$ cat config.mk
export PLATFORM = ihp-sg13g2
export DESIGN_NAME = fp_cmp_arbiter
export DESIGN_NICKNAME = d
export VERILOG_FILES = /design/src/rtl/fp_cmp_pkg.sv /design/src/rtl/fp_cmp_core.sv /design/src/rtl/fp_cmp_arbiter.sv
export SDC_FILE = /design/constraint.sdc
export NUM_CORES = 1
export LEC_CHECK = 0
export ABC_AREA = 1
export BUFFER_PORTS_ARGS = -buffer_cell sg13g2_buf_1
export CAP_MARGIN = 10
export CORE_MARGIN = 20
export CORE_UTILIZATION = 40
export CTS_BUF_LIST = sg13g2_buf_8
export DETAILED_ROUTE_END_ITERATION = 8
export HOLD_SLACK_MARGIN = 0.06
export PLACE_DENSITY = 0.84
export SYNTH_ARGS = -nofsm -noshare
export SYNTH_HDL_FRONTEND = slang
export SYNTH_SLANG_ARGS = --single-unit
$ cat constraint.sdc
create_clock -name clk -period 2.7 [get_ports clk]
set_input_delay 0.27 -clock clk [delete_from_list [all_inputs] [get_ports clk]]
set_output_delay 0.27 -clock clk [all_outputs]
set_load 0.1 [all_outputs]
$ cat src/rtl/fp_cmp_pkg.sv
`default_nettype none
// +----------------------------------------------------------------------------+
// | fp_cmp_pkg                                                                 |
// | Shared definitions for the shared FP greater-or-equal comparator:          |
// | exception encodings, field positions and the in-flight tag type.           |
// | Optional feature macro: FP_CMP_UNORD_EN (adds the unordered tag bit).      |
// | Revision: 1.0                                                              |
// +----------------------------------------------------------------------------+
package fp_cmp_pkg;

  // Two-bit exception field at the top of every operand.
  localparam logic [1:0] EXN_ZERO = 2'b00;
  localparam logic [1:0] EXN_NORM = 2'b01;
  localparam logic [1:0] EXN_INF  = 2'b10;
  localparam logic [1:0] EXN_NAN  = 2'b11;

  // Format below the exception field: sign, 11-bit exponent, 23-bit mantissa.
  localparam int EXP_W = 11;
  localparam int MAN_W = 23;

  // Requester id width; covers up to 8 requesters.
  localparam int ID_W = 3;

  // Field positions for an operand whose MSB index is w.
  function automatic int exn_lsb(input int w);
    return w - 1;
  endfunction

  function automatic int sign_idx(input int w);
    return w - 2;
  endfunction

  // Exponent and mantissa are contiguous, so together they form an unsigned
  // magnitude key ending at this index.
  function automatic int mag_msb(input int w);
    return w - 3;
  endfunction

  // Tag carried alongside each compare through the subtractor pipeline.
  typedef struct packed {
    logic            valid;
    logic [ID_W-1:0] id;
`ifdef FP_CMP_UNORD_EN
    logic            unord;
`endif
  } tag_t;

endpackage
`default_nettype wire

$ cat src/rtl/fp_cmp_core.sv
`default_nettype none
// +----------------------------------------------------------------------------+
// | fp_cmp_core                                                                |
// | Pipelined FP subtractor (X - Y) followed by a registered ge decision.      |
// | Total latency SUB_LAT+1 cycles. Only the exception and sign fields of the  |
// | difference are formed, since the decision uses nothing else.               |
// | Optional feature macro: FP_CMP_UNORD_EN (exports the R-is-NaN flag).       |
// | Revision: 1.0                                                              |
// +----------------------------------------------------------------------------+
module fp_cmp_core
  import fp_cmp_pkg::*;
#(
  parameter int WIDTH   = 36,
  parameter int SUB_LAT = 2
) (
  input  logic           clk,
  input  logic           rst,
  input  logic [WIDTH:0] x,
  input  logic [WIDTH:0] y,
`ifdef FP_CMP_UNORD_EN
  output logic           r_nan,
`endif
  output logic           ge
);

  localparam int EXN_LSB  = exn_lsb(WIDTH);
  localparam int SIGN_IDX = sign_idx(WIDTH);
  localparam int MAG_MSB  = mag_msb(WIDTH);

  logic [1:0]         x_exn, y_exn;
  logic               x_sgn, y_sgn, x_neg, y_neg, x_gt;
  logic [MAG_MSB+1:0] x_mag, y_mag;
  logic [2:0]         r_res;          // {exn, sign} of the difference
  logic [2:0]         sub_d [SUB_LAT];
  logic [2:0]         sub_q [SUB_LAT];
  logic               ge_d, ge_q, nan_d, nan_q;

  // Difference classification: NaN/inf rules first, then a signed magnitude order.
  always_comb begin
    x_exn = x[WIDTH:EXN_LSB];
    y_exn = y[WIDTH:EXN_LSB];
    x_sgn = x[SIGN_IDX];
    y_sgn = y[SIGN_IDX];
    // Leading 1 keeps the smallest normal distinct from zero.
    x_mag = (x_exn == EXN_ZERO) ? '0 : {1'b1, x[MAG_MSB:0]};
    y_mag = (y_exn == EXN_ZERO) ? '0 : {1'b1, y[MAG_MSB:0]};
    x_neg = x_sgn && (x_exn != EXN_ZERO);
    y_neg = y_sgn && (y_exn != EXN_ZERO);
    x_gt  = x_neg ? (y_neg && (x_mag < y_mag)) : (y_neg || (x_mag > y_mag));
    r_res = {EXN_ZERO, 1'b0};
    if ((x_exn == EXN_NAN) || (y_exn == EXN_NAN)) begin
      r_res = {EXN_NAN, 1'b0};
    end else if ((x_exn == EXN_INF) && (y_exn == EXN_INF)) begin
      // inf - inf of equal sign has no value.
      r_res = (x_sgn == y_sgn) ? {EXN_NAN, 1'b0} : {EXN_INF, x_sgn};
    end else if (x_exn == EXN_INF) begin
      r_res = {EXN_INF, x_sgn};
    end else if (y_exn == EXN_INF) begin
      r_res = {EXN_INF, ~y_sgn};
    end else if ((x_mag == y_mag) && (x_neg == y_neg)) begin
      r_res = {EXN_ZERO, 1'b0};
    end else begin
      r_res = {EXN_NORM, ~x_gt};
    end
  end

  // Subtractor pipeline stages and the decision on the final difference.
  always_comb begin
    sub_d[0] = r_res;
    for (int k = 1; k < SUB_LAT; k++) begin
      sub_d[k] = sub_q[k-1];
    end
    case (sub_q[SUB_LAT-1][2:1])
      EXN_ZERO: ge_d = 1'b1;
      EXN_NAN:  ge_d = 1'b0;
      default:  ge_d = ~sub_q[SUB_LAT-1][0];
    endcase
    nan_d = (sub_q[SUB_LAT-1][2:1] == EXN_NAN);
  end

  // Pipeline and decision registers.
  always_ff @(posedge clk or posedge rst) begin
    if (rst) begin
      for (int k = 0; k < SUB_LAT; k++) begin
        sub_q[k] <= '0;
      end
      ge_q  <= 1'b0;
      nan_q <= 1'b0;
    end else begin
      for (int k = 0; k < SUB_LAT; k++) begin
        sub_q[k] <= sub_d[k];
      end
      ge_q  <= ge_d;
      nan_q <= nan_d;
    end
  end

  assign ge = ge_q;
`ifdef FP_CMP_UNORD_EN
  assign r_nan = nan_q;
`else
  logic unused_nan;
  assign unused_nan = nan_q;
`endif

endmodule
`default_nettype wire

$ cat src/rtl/fp_cmp_arbiter.sv
`default_nettype none
// +----------------------------------------------------------------------------+
// | fp_cmp_arbiter                                                             |
// | Round-robin sharing of one pipelined FP ge comparator among NUM_REQ        |
// | requesters. Tags route each result back to its issuer; per-requester       |
// | outstanding counters bound in-flight work.                                 |
// | Optional feature macro: FP_CMP_UNORD_EN (rsp_unord port and tag bit).      |
// | Revision: 1.0                                                              |
// +----------------------------------------------------------------------------+
module fp_cmp_arbiter
  import fp_cmp_pkg::*;
#(
  parameter int NUM_REQ   = 4,
  parameter int WIDTH     = 36,
  parameter int SUB_LAT   = 2,
  parameter int OUTST_MAX = 3
) (
  input  logic                         clk,
  input  logic                         rst,
  input  logic [NUM_REQ-1:0]           req_valid,
  output logic [NUM_REQ-1:0]           req_ready,
  input  logic [NUM_REQ*(WIDTH+1)-1:0] req_a,
  input  logic [NUM_REQ*(WIDTH+1)-1:0] req_b,
  output logic [NUM_REQ-1:0]           rsp_valid,
  output logic                         rsp_ge,
`ifdef FP_CMP_UNORD_EN
  output logic                         rsp_unord,
`endif
  output logic                         busy
);

  localparam int OW       = 3;
  localparam int OPW      = WIDTH + 1;
  localparam int EXN_LSB  = exn_lsb(WIDTH);
  localparam logic [OW-1:0] OUTST_LIM = OW'(OUTST_MAX);

  logic [ID_W-1:0]    ptr_q, ptr_d;
  logic [OW-1:0]      outst_q [NUM_REQ];
  logic [OW-1:0]      outst_d [NUM_REQ];
  tag_t               tag_q [SUB_LAT+1];
  tag_t               tag_d [SUB_LAT+1];
  tag_t               tag_out;
  logic [NUM_REQ-1:0] elig;
  logic               grant_any;
  logic [ID_W-1:0]    grant_id;
  logic [WIDTH:0]     op_a, op_b;
  logic               core_ge;
  int                 idx;

  assign tag_out = tag_q[SUB_LAT];

  // Decode the output-stage tag into a one-hot response pulse.
  always_comb begin
    for (int i = 0; i < NUM_REQ; i++) begin
      rsp_valid[i] = tag_out.valid && (tag_out.id == ID_W'(i));
    end
  end

  // Eligibility, round-robin pick from ptr, and granted-operand mux.
  always_comb begin
    grant_id  = '0;
    grant_any = 1'b0;
    idx       = 0;
    op_a      = '0;
    op_b      = '0;
    for (int i = 0; i < NUM_REQ; i++) begin
      // A full requester may still issue when its oldest compare retires now.
      elig[i] = req_valid[i] && ((outst_q[i] < OUTST_LIM) ||
                ((outst_q[i] == OUTST_LIM) && rsp_valid[i]));
    end
    for (int k = 0; k < NUM_REQ; k++) begin
      idx = int'(ptr_q) + k;
      if (idx >= NUM_REQ) idx = idx - NUM_REQ;
      if (!grant_any && elig[idx]) begin
        grant_any = 1'b1;
        grant_id  = ID_W'(idx);
      end
    end
    for (int i = 0; i < NUM_REQ; i++) begin
      req_ready[i] = grant_any && (grant_id == ID_W'(i));
      if (req_ready[i]) begin
        op_a = req_a[i*OPW +: OPW];
        op_b = req_b[i*OPW +: OPW];
      end
    end
  end

  // Next-state: pointer, outstanding counters and tag shift register.
  always_comb begin
    ptr_d = ptr_q;
    if (grant_any) begin
      ptr_d = (grant_id == ID_W'(NUM_REQ-1)) ? '0 : grant_id + ID_W'(1);
    end
    for (int i = 0; i < NUM_REQ; i++) begin
      outst_d[i] = outst_q[i];
      if (req_ready[i] && !rsp_valid[i]) outst_d[i] = outst_q[i] + OW'(1);
      else if (!req_ready[i] && rsp_valid[i]) outst_d[i] = outst_q[i] - OW'(1);
    end
    tag_d[0].valid = grant_any;
    tag_d[0].id    = grant_id;
`ifdef FP_CMP_UNORD_EN
    // Operand NaNs are flagged at issue; R's NaN is added at the output.
    tag_d[0].unord = grant_any && ((op_a[WIDTH:EXN_LSB] == EXN_NAN) ||
                                   (op_b[WIDTH:EXN_LSB] == EXN_NAN));
`endif
    for (int k = 1; k <= SUB_LAT; k++) begin
      tag_d[k] = tag_q[k-1];
    end
  end

  // Arbiter state; reset discards every in-flight tag.
  always_ff @(posedge clk or posedge rst) begin
    if (rst) begin
      ptr_q <= '0;
      for (int i = 0; i < NUM_REQ; i++) begin
        outst_q[i] <= '0;
      end
      for (int k = 0; k <= SUB_LAT; k++) begin
        tag_q[k] <= '0;
      end
    end else begin
      ptr_q <= ptr_d;
      for (int i = 0; i < NUM_REQ; i++) begin
        outst_q[i] <= outst_d[i];
      end
      for (int k = 0; k <= SUB_LAT; k++) begin
        tag_q[k] <= tag_d[k];
      end
    end
  end

  // Busy while any tag stage holds a live compare.
  always_comb begin
    busy = 1'b0;
    for (int k = 0; k <= SUB_LAT; k++) begin
      busy = busy | tag_q[k].valid;
    end
  end

`ifdef FP_CMP_UNORD_EN
  logic core_nan;

  fp_cmp_core #(.WIDTH(WIDTH), .SUB_LAT(SUB_LAT)) u_core (
    .clk   (clk),
    .rst   (rst),
    .x     (op_a),
    .y     (op_b),
    .r_nan (core_nan),
    .ge    (core_ge)
  );

  assign rsp_unord = tag_out.valid && (tag_out.unord || core_nan);
  assign rsp_ge    = tag_out.valid && core_ge && !rsp_unord;
`else
  fp_cmp_core #(.WIDTH(WIDTH), .SUB_LAT(SUB_LAT)) u_core (
    .clk (clk),
    .rst (rst),
    .x   (op_a),
    .y   (op_b),
    .ge  (core_ge)
  );

  assign rsp_ge = tag_out.valid && core_ge;
`endif

endmodule
`default_nettype wire

==> results of run 1 <==
## layout by cell type (no fill, tap or decap), types with 4 or more instances in the layout
cell type	n
sg13g2_a21oi_1	16
sg13g2_a21oi_2	5
sg13g2_a221oi_1	4
sg13g2_a22oi_1	19
sg13g2_and2_1	4
sg13g2_buf_1	494
sg13g2_buf_2	15
sg13g2_buf_4	7
sg13g2_buf_8	34
sg13g2_dfrbpq_1	30
sg13g2_dfrbpq_2	4
sg13g2_inv_1	79
sg13g2_inv_2	9
sg13g2_nand2_1	365
sg13g2_nand2_2	50
sg13g2_nand2b_1	17
sg13g2_nand3_1	41
sg13g2_nand4_1	51
sg13g2_nor2_1	42
sg13g2_nor2_2	17
sg13g2_nor2b_1	34
sg13g2_nor3_1	13
sg13g2_nor3_2	14
sg13g2_o21ai_1	29
sg13g2_xnor2_1	12
sg13g2_xor2_1	5
## flip-flops by register name (all words and copies together) (netlist names)
register,count
outst_q,12
tag_d,8
tag_out,4
ptr_q,3
u_core.sub_d,3
u_core.sub_q,3
u_core.ge,1
## worst max-delay path by stage
stage | endpoint | slack, ns | cells past startpoint
after CTS | u_core.sub_d[0]$_DFF_PP0_ | -0.30 | 41
after global routing | u_core.sub_d[0]$_DFF_PP0_ | -0.71 | 39
after global placement | u_core.sub_d[0]$_DFF_PP0_ | -0.32 | 30
final | u_core.sub_d[0]$_DFF_PP0_ | -0.44 | 29
after detailed placement | u_core.sub_d[0]$_DFF_PP0_ | -0.42 | 29
after floorplan | u_core.sub_d[0]$_DFF_PP0_ | -0.27 | 30
## logic make-up after synthesis
family,after synthesis,synth area share (%)
buffers and inverters,126,12.1
AO/OA/AOI/OAI,74,8.03
flip-flops,34,18.2
XOR/XNOR,17,2.69
AND/OR/NAND/NOR,655,59.0
## layout make-up
cell class	count	area, um^2
multi-input combinational	746	6550
clock inverter	6	32.7
timing repair buffer	543	4500
fill	1271	8760
sequential	34	1670
clock buffer	9	212
inverter	84	484
## stage by stage
stage	TNS (ns)	std cells
finish	-0.809	1422
detailed placement	-0.764	1361
CTS	-1.03	1424
global placement	-0.539	1361
floorplan	-0.383	906
global route	-1.32	1422
## routing by layer
layer | share of wire (%) | routed length (um) | vias up | global-route usage (%)
Metal1 | - | - | 3954 | -
Metal2 | 53 | 16900 | 3340 | 29.6
Metal3 | 40 | 12800 | 373 | 16.4
Metal4 | 7.0 | 2250 | 0 | 0.505
Metal5 | 0 | 0 | - | 0
## worst reg2reg max path: cells and delay by family (launching register included)
family                 cells  stage delay, ns
and+or+nand+nor           22            2.13
buffers and inverters      5            0.51
DFF                        1            0.22
AOI/OAI and AO/OA          2            0.18
## what timing repair did
item / in CTS / in global routing
setup endpoints to repair: 2 / 7
pin swaps: 28 / 31
setup buffers: 49 / 13
gates resized for setup: 15 / 38
==> results.json, run 1 <==
{
  "finClkSkew_ns": 0.00470,
  "finalWeightedCongestion": 0.646,
  "clock_tree_from_tritoncts": "built",
  "mappedNetlistNets": 1208,
  "r2r-start": "ptr_q[0]$_DFFE_PP0P_",
  "insertedDiodeCount": 0,
  "grt_max_degree": 9,
  "clock_sink_count": 34,
  "crit_fanout": 6,
  "synth.most_common_cell": "sg13g2_nand2_1",
  "timing.hold.ws_ns": 0.191,
  "synth_area_per_cell_um2": 10.1,
  "arrival_ns": 3.20,
  "max_slew_margin_pct": 82.4,
  "drv_fanout": 0,
  "crit_path_frequent_cell": "sg13g2_nand2_2",
  "fin_ws_ns": -0.442,
  "worst_path_max_delay_cell": "sg13g2_dfrbpq_1",
  "drcViolationCount": 0,
  "fraction_of_final_layout_cells_with_drive_strength_greater_than_1_pct": 11.4,
  "pre_cts_ws_ns": -0.425,
  "grt_use_total_pct": 11.2,
  "fin_util_pct": 60.6,
  "yosysWarnings": 1,
  "synth_cells": 906,
  "clock_tree_buffer_depth": 2,
  "min_from": "tag_d[4]$_DFF_PP0_",
  "grt_setup_unrepaired": "yes",
  "n_tap_cell": 0,
  "floorplan.core_area_um2": 22200,
  "worstReg2RegEnd": "u_core.sub_d[0]$_DFF_PP0_",
  "ctsHtreeMaxLevel": 3,
  "crit_path_max_incr_delay_ns": 0.22,
  "worst_setup_start_kind": "flip-flop",
  "min_delay_path_depth": 0,
  "timing_max_transition_violations_final": 0,
  "timing.reg2reg.setup_slack_ns": -0.44,
  "route.final.wire_length_um": 32000,
  "worst_hold_path.endpoint": "tag_d[0]$_DFF_PP0_",
  "port_buffers": 311,
  "areaGrowthSynthToFinish_pct": 46.9,
  "number_of_global_route_vias_before_repair": 7227,
  "cp-end-kind": "flip-flop",
  "status": "finished, violations left",
  "worst_r2r_path_depth": 29,
  "antenna_violating_nets_post_route": 0,
  "grt_antenna_before_repair": 0,
  "drtIter0Drc": 449,
  "synth_seq_area_share_pct": 18.2,
  "number_of_iterations_in_the_first_detailed_routing_pass": 5,
  "critPathRequiredTime_ns": 2.75,
  "timing_worst_setup_path_type": "flip-flop to flip-flop",
  "post_synth_num_cell_types": 33,
  "cts_inserted_buffers": 9,
  "ys.flop_type": "sg13g2_dfrbpq_1",
  "achievable-frequency_ghz": 0.318,
  "final_nets": 1720,
  "post-route-cell-area_um2": 13500,
  "rows": 39,
  "hold_path_class": "flip-flop to flip-flop",
  "synth_top_area_cell": "sg13g2_nand2_1",
  "post_synth_most_frequent_cells": "sg13g2_nand2_1 (381), sg13g2_inv_1 (75), sg13g2_nand4_1 (51)",
  "synthDominantCellAreaShare_pct": 30.2,
  "ctsHoldBuffers": 0,
  "route.detailed.vias_per_inst": 5.39,
  "clk_root_buffer_cell": "sg13g2_buf_8",
  "tightestPinTransition_ns": 0.441,
  "netlist_top_cells_area": "sg13g2_nand2_1 (30%), sg13g2_dfrbpq_1 (18%), sg13g2_nand4_1 (6.1%)",
  "post-route-min-period_ns": 3.14,
  "synth-seq-cells": 34,
  "routed_wire_length_per_instance_um": 22.5,
  "critical_path.startpoint": "ptr_q[0]$_DFFE_PP0P_",
  "die_area_um2": 36600,
  "vias": 7667,
  "finalCritPeriodShare_pct": 116,
  "initial_core_util_pct": 41.2,
  "grt_first_pass_wirelength_um": 47300,
  "post_dp_cell_area_um2": 12500,
  "crit_family": "simple AND/OR/NAND/NOR gates",
  "synth_cell_area_um2": 9160,
  "cts.clk_slew.worst_paths_ns": 0.03,
  "globalRoute.totalOverflow": 0,
  "setup_viol_count_final": 2,
  "chipHeight_um": 191,
  "max_cap_viol_count": 0,
  "die_x_um": 191,
  "detailed_place_hpwl_um": 27300,
  "violations": "setup timing",
  "timing.critical_path.buf_inv": 5,
  "clk-insertion-delay-late_ns": 0.17,
  "final_hold_viols": 0,
  "boundaryPins": 312
}
Power of run 1 is left out: the tool's default activity adds up to more than one toggle a clock period on the data nets, which glitch-free logic cannot reach.
==> inputs of run 2 (changes only) <==
CORE_UTILIZATION = 45   (was 40)
MAX_ROUTING_LAYER = Metal4   (was default)
PLACE_DENSITY = 0.92   (was 0.84)
==> run 2 against run 1 <==
The run still ends with setup timing unresolved. First-iteration DRC count is 70% higher. Final cell count is 0.35% higher. Core utilization is 7.5 points higher. Sequential share of layout area is 0.082 points lower. Die area is 8.8% lower. Largest cell class unchanged. Global-route usage is 6.3 points higher. Maximum frequency is 3.0% higher. Highest routed layer unchanged. Worst hold slack hardly changed. Clock-buffer cell count stayed put.
==> results.json, run 2 (synthesis gave the netlist of run 1 again) <==
{
  "cts_inserted_buffers": 9,
  "grt_use_total_pct": 17.5,
  "die_area_um2": 33400,
  "worst_setup_start_kind": "flip-flop",
  "crit_fanout": 8,
  "drcViolationCount": 0,
  "drv_fanout": 0,
  "route.detailed.vias_per_inst": 5.56,
  "chipHeight_um": 183,
  "max_slew_margin_pct": 82.2,
  "ctsHtreeMaxLevel": 3,
  "clock_sink_count": 34,
  "max_cap_viol_count": 0,
  "grt_max_degree": 9,
  "drtIter0Drc": 763,
  "port_buffers": 311,
  "clock_tree_buffer_depth": 2,
  "crit_family": "simple AND/OR/NAND/NOR gates",
  "crit_path_frequent_cell": "sg13g2_nand2_2",
  "grt_first_pass_wirelength_um": 48900,
  "areaGrowthSynthToFinish_pct": 47.7,
  "number_of_global_route_vias_before_repair": 7427,
  "violations": "setup timing",
  "grt_antenna_before_repair": 0,
  "clk_root_buffer_cell": "sg13g2_buf_8",
  "die_x_um": 183,
  "boundaryPins": 312,
  "finClkSkew_ns": 0.00246,
  "worst_path_max_delay_cell": "sg13g2_dfrbpq_2",
  "grt_setup_unrepaired": "yes",
  "detailed_place_hpwl_um": 27500,
  "floorplan.core_area_um2": 19900,
  "fill_cells": 996,
  "arrival_ns": 3.10,
  "clock_tree_from_tritoncts": "built",
  "rows": 37,
  "achievable-frequency_ghz": 0.328,
  "number_of_flip_flops_in_the_largest_register": 12,
  "route.final.wire_length_um": 32700,
  "setup_viol_count_final": 2,
  "fraction_of_final_layout_cells_with_drive_strength_greater_than_1_pct": 12.8,
  "tightestPinTransition_ns": 0.447,
  "status": "finished, violations left",
  "insertedDiodeCount": 0,
  "n_tap_cell": 0,
  "critPathRequiredTime_ns": 2.75,
  "clk-insertion-delay-late_ns": 0.17,
  "final_nets": 1725,
  "setup-tns-final_ns": -0.608,
  "number_of_iterations_in_the_first_detailed_routing_pass": 5,
  "crit_path_max_incr_delay_ns": 0.20,
  "routed_wire_length_per_instance_um": 22.9,
  "post-route-min-period_ns": 3.05,
  "initial_core_util_pct": 46.1,
  "cp-end-kind": "flip-flop",
  "timing.critical_path.buf_inv": 4,
  "vias": 7933,
  "antenna_violating_nets_post_route": 0,
  "fin_ws_ns": -0.351,
  "finalCritPeriodShare_pct": 113,
  "finalWeightedCongestion": 0.819,
  "final_hold_viols": 0,
  "most-common-layout-cells": "sg13g2_buf_1 (485), sg13g2_nand2_1 (362), sg13g2_inv_1 (77)",
  "cts.clk_slew.worst_paths_ns": 0.03,
  "layout_commonest_cell": "sg13g2_buf_1",
  "timing_worst_setup_path_type": "flip-flop to flip-flop",
  "largest_register": "outst_q",
  "timing_max_transition_violations_final": 0,
  "globalRoute.totalOverflow": 0,
  "hold_path_class": "flip-flop to flip-flop"
}
==> run 2: stage by stage <==
step | hold slack, ns | std cells | worst slack (ns) | util, % | cell area (um^2)
after floorplan | 0.184 | 906 | -0.266 | - | 9320
after global placement | 0.184 | 1362 | -0.195 | 63.3 | 12600
after detailed placement | 0.185 | 1362 | -0.345 | 63.3 | 12600
after CTS | 0.192 | 1417 | -0.203 | 67.1 | 13300
after global routing | 0.193 | 1427 | -0.595 | 68.1 | 13500
final | 0.191 | 1427 | -0.351 | 68.1 | 13500
==> run 2: worst paths after layout <==
kind / from / end / slack [ns] / depth (start not counted)
worst max register to register: tag_out[1]$_DFF_PP0_ / u_core.sub_d[0]$_DFF_PP0_ / -0.35 / 31
worst min register to register: tag_d[6]$_DFF_PP0_ / tag_d[2]$_DFF_PP0_ / 0.19 / 0
worst max-delay path: tag_out[1]$_DFF_PP0_ / u_core.sub_d[0]$_DFF_PP0_ / -0.35 / 31
worst min-delay path: tag_d[6]$_DFF_PP0_ / tag_d[2]$_DFF_PP0_ / 0.19 / 0
max in group asynchronous: rst / u_core.sub_q[0]$_DFF_PP0_ / 1.83 / 4
min in group asynchronous: rst / outst_q[8]$_DFFE_PP0P_ / 0.31 / 2
==> run 2: final cells by class <==
| type | count | area [um^2] | share of cell area [%] |
|---|---|---|---|
| multi-input combinational | 746 | 6570 | 48.6 |
| timing repair buffer | 548 | 4560 | 33.7 |
| inverter | 84 | 484 | 3.58 |
| sequential | 34 | 1670 | 12.4 |
| clock inverter | 6 | 32.7 | 0.241 |
| clock buffer | 9 | 212 | 1.57 |
==> run 2: repair_timing <==
action	in CTS	in global routing
endpoints found under the setup margin	2	2
setup buffers	42	10
resized for setup	36	26
hold buffers	0	0
endpoints found under the hold margin	0	0
pin swaps	43	23
==> run 2: layer usage <==
| layer | global-route usage, % | up-vias | part of all wire, % | routed length (um) |
|---|---|---|---|---|
| Metal1 | - | 3949 | - | - |
| Metal2 | 34.3 | 3528 | 53 | 17400 |
| Metal3 | 17.4 | 456 | 39 | 12600 |
| Metal4 | 0.836 | 0 | 8.5 | 2770 |
| Metal5 | - | - | 0 | 0 |
Power of run 2 is left out for the same reason.
==> inputs of run 3 (changes only) <==
MAX_ROUTING_LAYER = default   (was Metal4)
==> run 3 against run 2 <==
The flow still finishes with violations (setup timing). Clock skew is essentially flat. Non-clock buffer count decreased by 3. Global-route usage shrank 4.9 points. Core utilization decreased by 0.18 points. Final cell count shrank 0.21%. Die area stayed put. Flip-flop and latch count did not move. Critical path depth unchanged. Register-to-register slack worse by 0.02 ns.
==> results.json, run 3 (synthesis gave the netlist of run 1 again) <==
{
  "route.final.wire_length_um": 32900,
  "cts_inserted_buffers": 9,
  "clock_tree_from_tritoncts": "built",
  "chipHeight_um": 183,
  "n_tap_cell": 0,
  "crit_path_frequent_cell": "sg13g2_nand2_2",
  "detailroute.wirelength.metal4_um": 2990,
  "achievable-frequency_ghz": 0.326,
  "insertedDiodeCount": 0,
  "route.detailed.vias_per_inst": 5.60,
  "number_of_iterations_in_the_first_detailed_routing_pass": 4,
  "rows": 37,
  "number_of_flip_flops_in_the_largest_register": 12,
  "clk_root_buffer_cell": "sg13g2_buf_8",
  "number_of_global_route_vias_before_repair": 7369,
  "die_area_um2": 33400,
  "pre_cts_ws_ns": -0.345,
  "routed_wire_length_per_instance_um": 23.1,
  "boundaryPins": 312,
  "drcViolationCount": 0,
  "metal3WireLength_um": 12600,
  "arrival_ns": 3.11,
  "clk-insertion-delay-late_ns": 0.17,
  "most-common-layout-cells": "sg13g2_buf_1 (481), sg13g2_nand2_1 (361), sg13g2_inv_1 (77)",
  "setup_viol_count_final": 2,
  "fin_ws_ns": -0.367,
  "status": "finished, violations left",
  "worst_path_max_delay_cell": "sg13g2_nor3_1",
  "max_cap_viol_count": 0,
  "worstReg2RegEnd": "u_core.sub_d[0]$_DFF_PP0_",
  "max_slew_margin_pct": 82.4,
  "drtIter0Drc": 760,
  "timing.critical_path.buf_inv": 4,
  "finalCritPeriodShare_pct": 114,
  "worst_r2r_path_depth": 31,
  "antenna_violating_nets_post_route": 0,
  "timing_worst_setup_path_type": "flip-flop to flip-flop",
  "tightestPinTransition_ns": 0.441,
  "crit_fanout": 6,
  "final_nets": 1722,
  "fill_cells": 1007,
  "vias": 7972,
  "grt_setup_unrepaired": "yes",
  "grt_max_degree": 9,
  "grt_use_total_pct": 12.6,
  "timing_max_transition_violations_final": 0,
  "finalWeightedCongestion": 0.648,
  "areaGrowthSynthToFinish_pct": 47.3,
  "final_hold_viols": 0,
  "capture_point_of_the_critical_path": "u_core.sub_d[0]$_DFF_PP0_",
  "cts.clk_slew.worst_paths_ns": 0.03,
  "setup-tns-final_ns": -0.641,
  "post-route-min-period_ns": 3.07,
  "globalRoute.totalOverflow": 0,
  "detailed_place_hpwl_um": 27500,
  "initial_core_util_pct": 46.1,
  "ctsHtreeMaxLevel": 3,
  "r2r-start": "tag_out[0]$_DFF_PP0_",
  "floorplan.core_area_um2": 19900,
  "grt_antenna_before_repair": 0,
  "timing.hold.ws_ns": 0.191,
  "finClkSkew_ns": 0.00250,
  "worst_setup_start_kind": "flip-flop",
  "grt_first_pass_wirelength_um": 48900,
  "crit_family": "simple AND/OR/NAND/NOR gates",
  "critical_path.startpoint": "tag_out[0]$_DFF_PP0_",
  "clock_tree_buffer_depth": 2,
  "crit_path_max_incr_delay_ns": 0.22,
  "clock_sink_count": 34,
  "cp-end-kind": "flip-flop",
  "critical_path_depth": 31,
  "die_x_um": 183,
  "drv_fanout": 0,
  "port_buffers": 311,
  "hold_path_class": "flip-flop to flip-flop",
  "fraction_of_final_layout_cells_with_drive_strength_greater_than_1_pct": 12.9,
  "violations": "setup timing",
  "wl_metal2_um": 17200,
  "largest_register": "outst_q",
  "critPathRequiredTime_ns": 2.75,
  "layout_commonest_cell": "sg13g2_buf_1",
  "timing.reg2reg.setup_slack_ns": -0.37
}
run 3: cell types whose count changed in the layout (fill, tap and decap cells not counted):
cell | before | now
sg13g2_buf_1 | 485 | 481
sg13g2_nand2_1 | 362 | 361
sg13g2_nand2_2 | 53 | 54
sg13g2_and2_1 | 5 | 4
sg13g2_nor3_1 | 12 | 14
sg13g2_buf_16 | 3 | 2
sg13g2_nor3_2 | 15 | 13
sg13g2_buf_8 | 31 | 33
sg13g2_and2_2 | 0 | 1
run 3: layout make-up:
type | count | area, um^2 | area share, %
Clock buffer | 9 | 212 | 1.57
Clock inverter | 6 | 32.7 | 0.242
Inverter | 84 | 484 | 3.59
Multi-Input combinational cell | 746 | 6560 | 48.6
Sequential cell | 34 | 1670 | 12.4
Timing Repair Buffer | 545 | 4530 | 33.6
run 3: metal layers:
| metal | global-route usage (%) | vias to the layer above | part of all wire [%] |
|---|---|---|---|
| Metal5 | 0 | - | 0.082 |
| Metal4 | 0.809 | 5 | 9.1 |
| Metal3 | 17.3 | 495 | 38 |
| Metal2 | 34.4 | 3529 | 52 |
| Metal1 | - | 3943 | - |
run 3: per-stage QoR:
| stage | std cells | cell area [um^2] | utilization [%] |
|---|---|---|---|
| after floorplan | 906 | 9320 | - |
| after global placement | 1362 | 12600 | 63.3 |
| after detailed placement | 1362 | 12600 | 63.3 |
| after CTS | 1417 | 13300 | 67.1 |
| after global routing | 1424 | 13500 | 67.9 |
| final | 1424 | 13500 | 67.9 |
run 3: worst register-to-register path, delay by kind of cell (launching register included):
| kind | cells | stage delay [ns] |
|---|---|---|
| and+or+nand+nor | 25 | 2.25 |
| DFF | 1 | 0.20 |
| AOI/OAI and AO/OA | 2 | 0.17 |
| buffers and inverters | 4 | 0.32 |
run 3: worst min path at each step:
stage	startpoint	end	slack, ns	cells past startpoint
finish	tag_d[6]$_DFF_PP0_	tag_d[2]$_DFF_PP0_	0.19	0
global route	u_core.sub_d[1]$_DFF_PP0_	u_core.sub_q[1]$_DFF_PP0_	0.19	0
CTS	tag_d[6]$_DFF_PP0_	tag_d[2]$_DFF_PP0_	0.19	0
detailed placement	tag_d[6]$_DFF_PP0_	tag_d[2]$_DFF_PP0_	0.18	0
global placement	tag_d[0]$_DFF_PP0_	tag_out[0]$_DFF_PP0_	0.18	0
floorplan	tag_d[1]$_DFF_PP0_	tag_out[1]$_DFF_PP0_	0.18	0
run 3: what timing repair did:
item,CTS,global route
gates cloned,0,0
endpoints found under the setup margin,2,2
gates resized for setup,36,27
hold buffers,0,0
setup buffers,42,9
endpoints found under the hold margin,0,0
pin swaps,43,25
Power of run 3 is left out for the same reason.
